==> src/rtl/img_rx_pkg.sv <==
// Shared types and default widths for the image stream loader, SRAM and conv blocks.
package img_rx_pkg;

  localparam int DATA_W_DEFAULT = 8;
  localparam int IDX_W_DEFAULT  = 8;

  typedef enum logic [1:0] {IDLE, RUN, FLUSH} img_rx_state_t;

endpackage

==> src/rtl/img_rx_addr_gen.sv <==
// Row/col index counter for the image loader; latches the last indices on load.
// IMG_RX_COLMAJOR_EN adds a col_major input selecting column-first ordering.
module img_rx_addr_gen
  import img_rx_pkg::*;
#(
  parameter int IDX_W = IDX_W_DEFAULT
) (
  input  logic             clk,
  input  logic             rstn,
  input  logic             load,
  input  logic             step,
  input  logic [IDX_W-1:0] nrows,
  input  logic [IDX_W-1:0] ncols,
`ifdef IMG_RX_COLMAJOR_EN
  input  logic             col_major,
`endif
  output logic [IDX_W-1:0] row,
  output logic [IDX_W-1:0] col,
  output logic             last
);

  logic [IDX_W-1:0] nrows_q;
  logic [IDX_W-1:0] ncols_q;
  logic             row_end;
  logic             col_end;
  logic             row_major;

`ifdef IMG_RX_COLMAJOR_EN
  logic col_major_q;

  always_ff @(posedge clk or negedge rstn) begin
    if (!rstn)     col_major_q <= 1'b0;
    else if (load) col_major_q <= col_major;
  end

  assign row_major = ~col_major_q;
`else
  assign row_major = 1'b1;
`endif

  assign row_end = (row == nrows_q);
  assign col_end = (col == ncols_q);
  assign last    = row_end & col_end;

  // Equality against the latched last index: the counter never reaches the
  // natural wrap point, so a full 2**IDX_W frame needs no extra bit.
  always_ff @(posedge clk or negedge rstn) begin
    if (!rstn) begin
      nrows_q <= '0;
      ncols_q <= '0;
      row     <= '0;
      col     <= '0;
    end else if (load) begin
      nrows_q <= nrows;
      ncols_q <= ncols;
      row     <= '0;
      col     <= '0;
    end else if (step) begin
      if (row_major) begin
        if (col_end) begin
          col <= '0;
          row <= row + 1'b1;
        end else begin
          col <= col + 1'b1;
        end
      end else begin
        if (row_end) begin
          row <= '0;
          col <= col + 1'b1;
        end else begin
          row <= row + 1'b1;
        end
      end
    end
  end

endmodule

==> src/rtl/img_stream_writer.sv <==
// Stream-to-SRAM image loader: FSM, one-deep write stage and status flags.
// IMG_RX_COLMAJOR_EN adds a col_major port (sampled on accepted start).
module img_stream_writer
  import img_rx_pkg::*;
#(
  parameter int DATA_W = DATA_W_DEFAULT,
  parameter int IDX_W  = IDX_W_DEFAULT
) (
  input  logic              clk,
  input  logic              rstn,
  input  logic              start,
  input  logic              abort,
  input  logic [IDX_W-1:0]  nrows,
  input  logic [IDX_W-1:0]  ncols,
`ifdef IMG_RX_COLMAJOR_EN
  input  logic              col_major,
`endif
  input  logic              in_valid,
  input  logic [DATA_W-1:0] in_data,
  output logic              in_ready,
  output logic              busy,
  output logic              frame_done,
  output logic              err_drop,
  output logic              sram_sense_en,
  output logic              sram_write_en,
  output logic [IDX_W-1:0]  sram_row,
  output logic [IDX_W-1:0]  sram_col,
  output logic [DATA_W-1:0] sram_din
);

  img_rx_state_t    state;
  img_rx_state_t    state_next;
  logic             handshake;
  logic             accept;
  logic             last;
  logic [IDX_W-1:0] idx_row;
  logic [IDX_W-1:0] idx_col;

  assign in_ready      = (state == RUN);
  assign handshake     = in_valid & in_ready;
  assign busy          = (state != IDLE) | sram_write_en;
  assign accept        = start & ~abort & ~busy;
  assign frame_done    = (state == FLUSH) & ~abort;
  assign sram_sense_en = 1'b1;

  img_rx_addr_gen #(.IDX_W(IDX_W)) u_addr_gen (
    .clk       (clk),
    .rstn      (rstn),
    .load      (accept),
    .step      (handshake),
    .nrows     (nrows),
    .ncols     (ncols),
`ifdef IMG_RX_COLMAJOR_EN
    .col_major (col_major),
`endif
    .row       (idx_row),
    .col       (idx_col),
    .last      (last)
  );

  always_ff @(posedge clk or negedge rstn) begin
    if (!rstn) state <= IDLE;
    else       state <= state_next;
  end

  always_comb begin
    state_next = state;
    if (abort) begin
      state_next = IDLE;
    end else begin
      case (state)
        IDLE:    if (accept) state_next = RUN;
        RUN:     if (handshake && last) state_next = FLUSH;
        FLUSH:   state_next = IDLE;
        default: state_next = IDLE;
      endcase
    end
  end

  // A pixel accepted in the same cycle as abort is still written out whole.
  always_ff @(posedge clk or negedge rstn) begin
    if (!rstn) begin
      sram_write_en <= 1'b0;
      sram_row      <= '0;
      sram_col      <= '0;
      sram_din      <= '0;
    end else begin
      sram_write_en <= handshake;
      if (handshake) begin
        sram_row <= idx_row;
        sram_col <= idx_col;
        sram_din <= in_data;
      end
    end
  end

  always_ff @(posedge clk or negedge rstn) begin
    if (!rstn)                          err_drop <= 1'b0;
    else if (accept)                    err_drop <= 1'b0;
    else if (in_valid && state != RUN)  err_drop <= 1'b1;
  end

endmodule

==> config.mk <==
export PLATFORM = ihp-sg13g2
export DESIGN_NAME = img_stream_writer
export DESIGN_NICKNAME = d
export VERILOG_FILES = /design/src/rtl/img_rx_pkg.sv /design/src/rtl/img_rx_addr_gen.sv /design/src/rtl/img_stream_writer.sv
export SDC_FILE = /design/constraint.sdc
export NUM_CORES = 1
export LEC_CHECK = 0
export ABC_AREA = 1
export BUFFER_PORTS_ARGS = -buffer_cell sg13g2_buf_2
export CORE_UTILIZATION = 55
export CTS_CLUSTER_SIZE = 8
export DETAILED_ROUTE_END_ITERATION = 12
export PLACE_DENSITY = 0.78
export SLEW_MARGIN = 40
export SYNTH_ARGS = -nofsm -noshare
export SYNTH_HDL_FRONTEND = slang
export SYNTH_SLANG_ARGS = --single-unit
==> constraint.sdc <==
create_clock -name clk -period 1.2 [get_ports clk]
set_clock_uncertainty 0.05 [all_clocks]
set_input_delay 0.24 -clock clk [delete_from_list [all_inputs] [get_ports clk]]
set_output_delay 0.24 -clock clk [all_outputs]
set_load 0.01 [all_outputs]
# Word level (Yosys, flattened, before mapping)
# Index checks and enable logic that the tools add are counted.
dict set report word_totals {
  reg_bits 60
  out_inout_bits 30
  elab_cells 48
}
dict set report op_classes {
  add_sub_neg 2
  n_eq_ne 7
  n_mux 12
  bitwise_logic 8
  reduce_logical 9
}
# op count
set ops {}
lappend ops {{8-bit 2-to-1 mux} 6}
lappend ops {{8-bit by 1-bit adder with 8-bit output, second input constant} 2}
lappend ops {{8-bit == test} 2}
lappend ops {{2-bit nonzero test} 4}
lappend ops {{2-bit 2-to-1 mux} 3}
lappend ops {{1-bit AND} 5}
lappend ops {{2-bit case mux with 2 select lines} 1}
lappend ops {{2-bit AND reduction} 2}
lappend ops {{3-bit by 2-bit inequality test with 1-bit output, second input constant} 1}
lappend ops {{3-bit inequality test, second input constant} 1}
lappend ops {{2-bit by 1-bit == test with 1-bit output, second input constant} 1}
lappend ops {{2-bit == test, second input constant} 1}
lappend ops {{1-bit logical AND} 2}
lappend ops {{2-bit logical NOT} 1}
lappend ops {{1-bit 2-to-1 mux} 2}
lappend ops {{2-bit by 1-bit inequality test with 1-bit output, second input constant} 1}
lappend ops {{1-bit inverter} 2}
lappend ops {{1-bit OR} 1}

# Longest topological paths before layout
# Gate-level depths: netlist (run 1).
dict set report logic_depth {
  ltp_word 7
  ltp_mapped 10
}

# Hierarchy
# Synthesis (run 1) repeated with hierarchy kept, for this count alone.
dict set report hier_totals {
  cells_unflattened 287
  hier_area_um2 5049.5
}
# mod instances cells_each area_each_um2
set by_module_without_submodules {}
lappend by_module_without_submodules {img_rx_addr_gen 1 159 2906.7}
lappend by_module_without_submodules {img_stream_writer 1 128 2142.8}

# Worst setup path after synthesis (run 1)
# OpenSTA, ideal clock, no wires.
dict set report synth_path {
  path_kind {input -> register}
  start {input port start}
  end {register u_addr_gen.row[0]}
  setup_time_ns 0.128
  arrival_time_ns 0.862
  slack_ns 0.160
  path_stages 8
  n_path_buf 1
  cell_sequence {nor2b_1 > nand2_2 > inv_4 > nor2_2 > inv_4 > nand2_2 > buf_8 > o21ai_1}
}
dict set report synth_via {
  elab_chain_cells 4
}
# item line
set synth_lines {}
lappend synth_lines {{start, declared} img_stream_writer.sv:11} ;# input logic start,
lappend synth_lines {{1-bit AND * (2 in a row)} img_stream_writer.sv:42} ;# assign accept = start & ~abort & ~busy;
lappend synth_lines {{2-bit nonzero test (no source line)} n/a}
lappend synth_lines {{2-bit AND reduction (no source line)} n/a}
lappend synth_lines {{end signal, assigned} img_rx_addr_gen.sv:62} ;# row <= row + 1'b1;
lappend synth_lines {{end signal, assigned} img_rx_addr_gen.sv:71} ;# row <= row + 1'b1;
lappend synth_lines {{end, declared} img_rx_addr_gen.sv:17} ;# output logic [IDX_W-1:0] row,
# Every way passes the cells marked *; elsewhere a longest branch is shown, timed or not.
# A chain may end at the register's enable or synchronous reset.

# Final worst setup path (run 1)
dict set report layout_path {
  start {register u_addr_gen.col[6]}
  end {register u_addr_gen.row[5]}
}
dict set report layout_via {
  elab_chain_cells 3
}
# item line
set layout_lines {}
lappend layout_lines {{start, declared} img_rx_addr_gen.sv:18} ;# output logic [IDX_W-1:0] col,
lappend layout_lines {{start signal, assigned} img_rx_addr_gen.sv:64} ;# col <= col + 1'b1;
lappend layout_lines {{start signal, assigned} img_rx_addr_gen.sv:69} ;# col <= col + 1'b1;
lappend layout_lines {{8-bit == test} img_rx_addr_gen.sv:42} ;# assign col_end = (col == ncols_q);
lappend layout_lines {{2-bit nonzero test (no source line)} n/a}
lappend layout_lines {{2-bit AND reduction (no source line)} n/a}
# No other way between the ends.

==> results of run 1 <==
[sequential cells by signal, indices dropped and copies added (netlist names)]
register            count
sram_din                8
sram_col                8
u_addr_gen.ncols_q      8
state                   2
sram_write_en           1
u_addr_gen.row          8
sram_row                8
u_addr_gen.col          8
err_drop                1
u_addr_gen.nrows_q      8
[through the flow]
| stage | instances | TNS, ns | hold slack [ns] | area, µm² | total power [mW] |
|---|---|---|---|---|---|
| 2_1_floorplan | 253 | 0 | 0.236 | 4940 | 4.39 |
| 3_3_place_gp | 335 | 0 | 0.228 | 5660 | 4.86 |
| 3_5_place_dp | 335 | -0.00344 | 0.229 | 5660 | 4.91 |
| 4_1_cts | 356 | 0 | 0.0402 | 6080 | 6.50 |
| 5_1_grt | 360 | -0.0627 | 0.0154 | 6160 | 6.83 |
| 6_report | 360 | 0 | 0.0525 | 6160 | 6.53 |
[cells in the mapped netlist, drive strengths merged]
cell type | instances | area [µm²]
nor4 | 1 | 10.9
o21ai | 24 | 218
tiehi | 1 | 7.26
nand3 | 6 | 54.4
a21oi | 7 | 63.5
xor2 | 7 | 102
nand2 | 44 | 327
nand4 | 3 | 32.7
nand3b | 1 | 12.7
dfrbpq | 60 | 2940
mux2 | 28 | 508
nand2b | 2 | 18.1
xnor2 | 13 | 189
nor2 | 14 | 112
inv | 20 | 122
buf | 8 | 78.0
nor3 | 11 | 114
and3 | 1 | 12.7
nor2b | 2 | 18.1
[report_power, final]
| group | switching [mW] | internal (mW) |
|---|---|---|
| clock network | 0.563 | 1.01 |
| registers | 0.247 | 3.48 |
| logic | 0.613 | 0.612 |
| total | 1.42 | 5.10 |
[logic make-up after synthesis]
logic type | share of synthesized area (%)
compound gates | 5.69
xor+xnor | 5.88
buf+inv | 4.04
flops | 59.5
mux | 10.3
other cells | 0.147
simple gates | 14.4
[routing by layer]
| metal | vias to the layer above | GRT usage [%] |
|---|---|---|
| Metal1 | 1095 | - |
| Metal2 | 984 | 18.4 |
| Metal3 | 49 | 12.8 |
| Metal4 | 2 | 0.110 |
| Metal5 | - | 0 |
[final timing paths]
kind | start | endpoint | slack, ns | cells after the start
worst min-delay path | nrows[5] | u_addr_gen.nrows_q[5]$_DFFE_PN0P_ | 0.05 | 2
worst min register to register | sram_col[0]$_DFFE_PN0P_ | sram_col[0]$_DFFE_PN0P_ | 0.24 | 2
max in group asynchronous | rstn | u_addr_gen.nrows_q[6]$_DFFE_PN0P_ | 0.68 | 2
min in group asynchronous | rstn | u_addr_gen.ncols_q[0]$_DFFE_PN0P_ | 0.11 | 1
worst max register to register | u_addr_gen.col[6]$_DFFE_PN0P_ | u_addr_gen.row[5]$_DFFE_PN0P_ | 0.08 | 8
worst max-delay path | u_addr_gen.col[6]$_DFFE_PN0P_ | u_addr_gen.row[5]$_DFFE_PN0P_ | 0.08 | 8
[cell type report]
cell class | instances | area (µm²)
inverters | 20 | 122
fillers | 389 | 2370
flip-flops and latches | 60 | 2950
multi-input cells | 164 | 1830
repair buffers | 94 | 840
clock inverters | 4 | 21.8
clock buffers | 17 | 392
tie cells | 1 | 7.26
[worst max-delay path, cell delays in order, from the launching register on]
cell and delay (ns):
dfrbpq_1 0.21, xnor2_1 0.11, nand2_2 0.08, nor2_2 0.11, nand2_2 0.09, nand2_2 0.06, nand2_2 0.07, buf_2 0.11
o21ai_1 0.10
[placed cells by master, fill, tap and decap left out, types with 7 or more instances in the layout]
cell	n
dfrbpq_1	55
o21ai_1	24
buf_8	17
xnor2_1	13
nor2_1	9
inv_1	21
nor3_1	8
xor2_1	7
nand2_2	7
mux2_1	28
buf_2	66
nand2_1	37
buf_1	24
[repair_timing]
action                                  4_1_cts  5_1_grt
pin swaps                                     0        8
resized for setup                             3       14
gates cloned                                  0        0
setup buffers                                 0        4
endpoints found under the hold margin         0        0
endpoints found under the setup margin        4       28
==> impl_metrics.json, run 1 <==
{
  "yosys_warnings": 1,
  "start_util_pct": 57.9,
  "vdd_drop_max_mv": 8.76,
  "fin_ws_ns": 0.0837,
  "boundaryPins": 59,
  "syn_area_um2": 4940,
  "violations": "max-fanout violations",
  "clock-sinks": 60,
  "ctsHoldBuffers": 0,
  "relSlewSlack_pct": 90.7,
  "core_um2": 8530,
  "ys_types": 26,
  "post-route-drc-count": 0,
  "track_usage_pct": 7.65,
  "hold_violations": 0,
  "grt_pass1_wl_um": 14200,
  "syn_inst": 253,
  "gr-total-overflow": 0,
  "ys_ff_latch": 60,
  "h-tree-depth": 4,
  "nNetsFinal": 387,
  "fp-row-count": 24,
  "cts_buffers": 17,
  "fin_crit_ns": 1.12,
  "syn2layout_area_growth_pct": 24.8,
  "vias": 2130,
  "cts.clk_slew.worst_paths_ns": 0.03,
  "grt_max_degree": 17,
  "critical_path.max_fanout": 6,
  "leakagePower_nw": 192,
  "cp.required_ns": 1.34,
  "clockRootBuffer": "buf_4",
  "utilization_pct": 72.2,
  "detail_route.wl_per_cell_um": 25.3,
  "critPathLaunchType": "register",
  "dr_wl_metal4_um": 307,
  "drt-metal2-wl_um": 4540,
  "drv_fanout": 1,
  "drv_cap": 0,
  "routed_wl_um": 9110,
  "clock_latency_ns": 0.33,
  "nWellTaps": 0,
  "ant_nets": 0,
  "n_antenna_cell": 0,
  "crit_path_end_kind": "register",
  "clockBufferDepth": 2,
  "seq_area_frac_synth_pct": 59.5,
  "fmax_mhz": 896,
  "grt_pass1_vias": 2215,
  "fp.dieH_um": 130,
  "io_buffer_count": 57,
  "die_area_um2": 16800,
  "critPathKind": "reg -> reg",
  "drv_slew": 0,
  "min-delay-path-class": "in -> reg",
  "drt_pass1_iterations": 4,
  "highest_layer": "Metal5",
  "antenna_found_initial": 0,
  "die_x_um": 130,
  "drive_above_1_share_pct": 30.8,
  "drt-initial-drc-count": 151,
  "wl_metal3_um": 4250,
  "synth_nets": 282,
  "dp_slack_ns": -0.00213,
  "detail_route.vias_per_cell": 5.92,
  "postSynthAreaPerCell_um2": 19.5,
  "power_density_nw_per_um2": 1060,
  "crit_arrival_ns": 1.26,
  "fin_crit_sh_pct": 93.0,
  "cts_tree": "done",
  "setup_violations": 0,
  "tightest_slew_ns": 0.233,
  "hpwl_um": 6940,
  "gp_congestion": 0.507,
  "status": "finished with violations"
}
Power figures use the tool's default switching activity.
==> run 2: changes to the inputs <==
Settings changed: CORE_MARGIN from default to 25, RECOVER_POWER from default to 50.
==> impl_metrics.json, run 2 (same netlist as run 1, synthesis figures left out) <==
{
  "hold_violations": 0,
  "p_clk_share_pct": 24.1,
  "h-tree-depth": 4,
  "dp_cells": 339,
  "setup_violations": 0,
  "track_usage_pct": 6.12,
  "setup_tns_ns": 0,
  "vdd_drop_max_mv": 13.5,
  "critical_path.max_fanout": 6,
  "grt_pass1_wl_um": 14200,
  "routed_wl_um": 9040,
  "syn2layout_area_growth_pct": 24.6,
  "n_antenna_cell": 0,
  "boundaryPins": 59,
  "nWellTaps": 0,
  "vias": 2042,
  "ant_nets": 0,
  "critPathLaunchType": "register",
  "detail_route.vias_per_cell": 5.58,
  "clockRootBuffer": "buf_4",
  "cts.clk_slew.worst_paths_ns": 0.03,
  "status": "finished with violations",
  "gp_congestion": 0.524,
  "detailed_place.area_um2": 5700,
  "final_area_um2": 6150,
  "crit_slowest_cell": "dfrbpq_1",
  "clock_latency_ns": 0.33,
  "layout_common_cells": "59 x buf_2, 58 x dfrbpq_1, 42 x nand2_1",
  "grt_max_degree": 17,
  "layout_commonest_cell": "buf_2",
  "drt-initial-drc-count": 113,
  "drv_fanout": 1,
  "fp.dieH_um": 145,
  "detail_route.wl_per_cell_um": 24.7,
  "nNetsFinal": 393,
  "die_area_um2": 21000,
  "hpwl_um": 7160,
  "post-route-drc-count": 0,
  "power_frac_comb_pct": 18.6,
  "start_util_pct": 57.9,
  "min-delay-path-class": "in -> reg",
  "p_sw_share_pct": 21.3,
  "path_buf_inv": 3,
  "gr-total-overflow": 0,
  "drive_above_1_share_pct": 26.2,
  "fmax_mhz": 872,
  "fin_cells": 366,
  "critPathKind": "reg -> reg",
  "max_stage_delay_ns": 0.22,
  "violations": "max-fanout violations",
  "intPower_mw": 5.09,
  "drt_pass1_iterations": 4,
  "clockBufferDepth": 2,
  "crit_path_end_kind": "register",
  "grt_pass1_vias": 2204,
  "relSlewSlack_pct": 89.3,
  "fin_crit_ns": 1.15,
  "cts_tree": "done",
  "cp.required_ns": 1.35,
  "tightest_slew_ns": 0.267,
  "clock-sinks": 60,
  "crit_arrival_ns": 1.29,
  "fin_crit_sh_pct": 95.5,
  "leakagePower_nw": 192,
  "cts_buffers": 17,
  "drv_cap": 0,
  "fp-row-count": 24,
  "core_um2": 8530,
  "die_x_um": 145,
  "power_density_nw_per_um2": 1050,
  "worst_path_dominant_cell_family": "simple AND/OR/NAND/NOR gates",
  "ctsHoldBuffers": 0,
  "utilization_pct": 72.1,
  "switching_power_mw": 1.38,
  "seqPwrFrac_pct": 57.3,
  "io_buffer_count": 57,
  "crit_chain": "nor3_2 > nand2_2 > inv_4 > nor2_2 > buf_1 > nor2_2 > buf_1 > nand2_1 > o21ai_1",
  "antenna_found_initial": 0,
  "drv_slew": 0
}
run 2: cell types whose count changed in the layout (fill, tap and decap cells not counted), sizes merged:
cell / previous run / this run
buf: 111 / 117
run 2: layout make-up:
| class | instances | area [µm²] |
|---|---|---|
| clock buffers | 17 | 392 |
| multi-input cells | 164 | 1820 |
| clock inverters | 4 | 21.8 |
| repair buffers | 100 | 847 |
| flip-flops and latches | 60 | 2940 |
| tie cells | 1 | 7.26 |
| inverters | 20 | 123 |
| fillers | 382 | 2380 |
run 2: routing by layer:
metal | routed length (µm) | vias to the layer above | global-route usage (%)
Metal5 | 0 | - | 0
Metal4 | 189 | 0 | 0.107
Metal3 | 4420 | 35 | 10.7
Metal2 | 4430 | 894 | 14.0
Metal1 | - | 1113 | -
run 2: what timing repair did:
action / 4_1_cts / 5_1_grt
setup endpoints to repair: 0 / 15
setup buffers: 0 / 6
resized for setup: 0 / 10
run 2: worst register-to-register path, stage delays in order (launching register included):
cell and delay (ns):
dfrbpq_1 0.22, nor3_2 0.14, nand2_2 0.12, inv_4 0.05, nor2_2 0.07, buf_1 0.08
nor2_2 0.09, buf_1 0.10, nand2_1 0.05, o21ai_1 0.05
run 2: worst paths after layout:
check | startpoint | to | slack, ns | depth (start not counted)
setup / recovery | state[1]$_DFFE_PN0P_ | u_addr_gen.row[4]$_DFFE_PN0P_ | 0.05 | 9
setup reg to reg | state[1]$_DFFE_PN0P_ | u_addr_gen.row[4]$_DFFE_PN0P_ | 0.05 | 9
min in group asynchronous | rstn | u_addr_gen.col[6]$_DFFE_PN0P_ | 0.19 | 1
max in group asynchronous | rstn | u_addr_gen.row[6]$_DFFE_PN0P_ | 0.38 | 3
hold / removal | nrows[0] | u_addr_gen.nrows_q[0]$_DFFE_PN0P_ | 0.05 | 2
hold reg to reg | sram_col[3]$_DFFE_PN0P_ | sram_col[3]$_DFFE_PN0P_ | 0.24 | 2
run 2: power by group through the flow:
| stage | Clock (mW) | Combinational [mW] | Sequential, mW |
|---|---|---|---|
| 6_report | 1.56 | 1.20 | 3.71 |
| 5_1_grt | 1.69 | 1.36 | 3.76 |
| 4_1_cts | 1.59 | 1.20 | 3.71 |
| 3_5_place_dp | 0 | 1.19 | 3.73 |
| 3_3_place_gp | 0 | 1.16 | 3.72 |
| 2_1_floorplan | 0 | 0.631 | 3.76 |
run 2: stage by stage:
| stage | power (mW) | hold slack (ns) | setup WS [ns] |
|---|---|---|---|
| 4_1_cts | 6.50 | 0.0391 | 0.0395 |
| 5_1_grt | 6.81 | 0.0258 | -0.0214 |
| 3_3_place_gp | 4.88 | 0.227 | 0.0380 |
| 6_report | 6.47 | 0.0510 | 0.0537 |
| 3_5_place_dp | 4.92 | 0.231 | -0.0388 |
| 2_1_floorplan | 4.39 | 0.236 | 0.160 |
==> run 3: changes to the inputs <==
Settings changed: CELL_PAD_IN_SITES_DETAIL_PLACEMENT from default to 1, CELL_PAD_IN_SITES_GLOBAL_PLACEMENT from default to 1, CORE_UTILIZATION 55 to 44, PLACE_DENSITY 0.78 to 0.77.
==> impl_metrics.json, run 3 (same netlist as run 1, synthesis figures left out) <==
{
  "power_mw": 6.47,
  "hpwl_um": 7830,
  "drv_cap": 0,
  "clock-sinks": 60,
  "fp.dieH_um": 156,
  "gr-total-overflow": 0,
  "max_stage_delay_ns": 0.24,
  "detail_route.vias_per_cell": 5.63,
  "syn2layout_area_growth_pct": 24.2,
  "grt_max_degree": 17,
  "rr_startpoint": "u_addr_gen.col[0]$_DFFE_PN0P_",
  "layout_commonest_cell": "dfrbpq_1",
  "ant_nets": 0,
  "drv_fanout": 1,
  "drt_pass1_iterations": 4,
  "min-delay-path-class": "in -> reg",
  "relSlewSlack_pct": 90.5,
  "crit_arrival_ns": 1.33,
  "boundaryPins": 59,
  "utilization_pct": 57.2,
  "worst_path_dominant_cell_family": "simple AND/OR/NAND/NOR gates",
  "critPathLaunchType": "register",
  "critical_path.max_fanout": 3,
  "drt-initial-drc-count": 99,
  "setup_violations": 0,
  "fin_crit_sh_pct": 97.8,
  "n_antenna_cell": 0,
  "core_um2": 10700,
  "grt_pass1_wl_um": 15300,
  "layout_common_cells": "56 x dfrbpq_1, 51 x buf_2, 47 x buf_1",
  "vias": 2061,
  "tightest_slew_ns": 0.237,
  "power_density_nw_per_um2": 1060,
  "io_buffer_count": 57,
  "clockRootBuffer": "buf_4",
  "drv_slew": 0,
  "antenna_found_initial": 0,
  "detail_route.wl_per_cell_um": 27.3,
  "drive_above_1_share_pct": 24.3,
  "vdd_drop_max_mv": 10.8,
  "die_x_um": 156,
  "cts_tree": "done",
  "status": "finished with violations",
  "cts_buffers": 17,
  "crit_slowest_cell": "dfrbpq_1",
  "h-tree-depth": 4,
  "crit_path_end_kind": "register",
  "hold_violations": 0,
  "clockBufferDepth": 2,
  "violations": "max-fanout violations",
  "post-route-drc-count": 0,
  "cpMostUsedCell": "nand2_1",
  "nWellTaps": 0,
  "crit_start": "u_addr_gen.col[0]$_DFFE_PN0P_",
  "path_buf_inv": 0,
  "track_usage_pct": 5.83,
  "grt_pass1_vias": 2286,
  "cts.clk_slew.worst_paths_ns": 0.03,
  "nNetsFinal": 393,
  "fin_crit_ns": 1.17,
  "fmax_mhz": 852,
  "cp.required_ns": 1.36,
  "leakagePower_nw": 292,
  "ctsHoldBuffers": 0,
  "hp-start": "nrows[6]",
  "start_util_pct": 46.0,
  "gp_congestion": 0.543,
  "routed_wl_um": 9980,
  "critPathKind": "reg -> reg",
  "die_area_um2": 24300,
  "fp-row-count": 27,
  "crit_chain": "nand2_1 > nor3_1 > nand4_1 > xnor2_1 > nand3_1 > nand2_1",
  "clock_latency_ns": 0.33
}
run 3: cell types whose count changed in the layout (fill, tap and decap cells not counted):
cell      delta
nand2_1      -2
nor3_1       +2
dfrbpq_1     -2
inv_1        +1
nand2_2      +2
inv_2        -1
dfrbpq_2     +2
buf_1        +8
nor3_2       -2
buf_2        -8
run 3: through the flow:
step / instances / TNS (ns) / hold WS, ns / instance area (µm²) / setup WS (ns)
4_1_cts: 363 / 0 / 0.0370 / 6130 / 0.0136
3_5_place_dp: 342 / 0 / 0.233 / 5710 / 0.0178
6_report: 366 / 0 / 0.0529 / 6130 / 0.0266
2_1_floorplan: 253 / 0 / 0.236 / 4940 / 0.160
5_1_grt: 366 / -0.208 / 0.0252 / 6130 / -0.0863
3_3_place_gp: 341 / 0 / 0.227 / 5710 / 0.0512
run 3: path summary, 6_finish.rpt:
path	slack (ns)	cells after the start	end
max	0.03	6	u_addr_gen.col[7]$_DFFE_PN0P_
min	0.05	2	u_addr_gen.nrows_q[6]$_DFFE_PN0P_
max reg2reg	0.03	6	u_addr_gen.col[7]$_DFFE_PN0P_
min reg2reg	0.24	2	sram_row[0]$_DFFE_PN0P_
max in group asynchronous	0.42	3	err_drop$_DFFE_PN0P_
min in group asynchronous	0.14	1	u_addr_gen.row[0]$_DFFE_PN0P_
run 3: repair_timing:
item,in CTS,in global routing
gates resized for setup,1,9
setup buffers,0,3
setup endpoints to repair,2,28
endpoints found under the hold margin,0,0
pin swaps,0,3
cloned,0,0
run 3: routing by layer:
layer / wire [µm] / share of wire (%) / track usage [%] / vias up
Metal5: 0 / 0 / 0 / -
Metal4: 99 / 0.99 / 0 / 0
Metal3: 4670 / 47 / 9.82 / 22
Metal2: 5210 / 52 / 13.9 / 925
Metal1: - / - / - / 1114
run 3: cell type report:
cell class	instances	area, µm²
Fill cell	695	4590
Sequential cell	60	2950
Multi-Input combinational cell	164	1810
Timing Repair Buffer	100	833
Clock buffer	17	392
Inverter	20	122
Clock inverter	4	21.8
Tie cell	1	7.26
run 3: power breakdown:
part / internal (mW) / switching (mW) / total [mW]
registers: 3.48 / 0.262 / 3.74
logic: 0.576 / 0.583 / 1.16
clock network: 1.01 / 0.562 / 1.57
total: 5.07 / 1.41 / 6.47
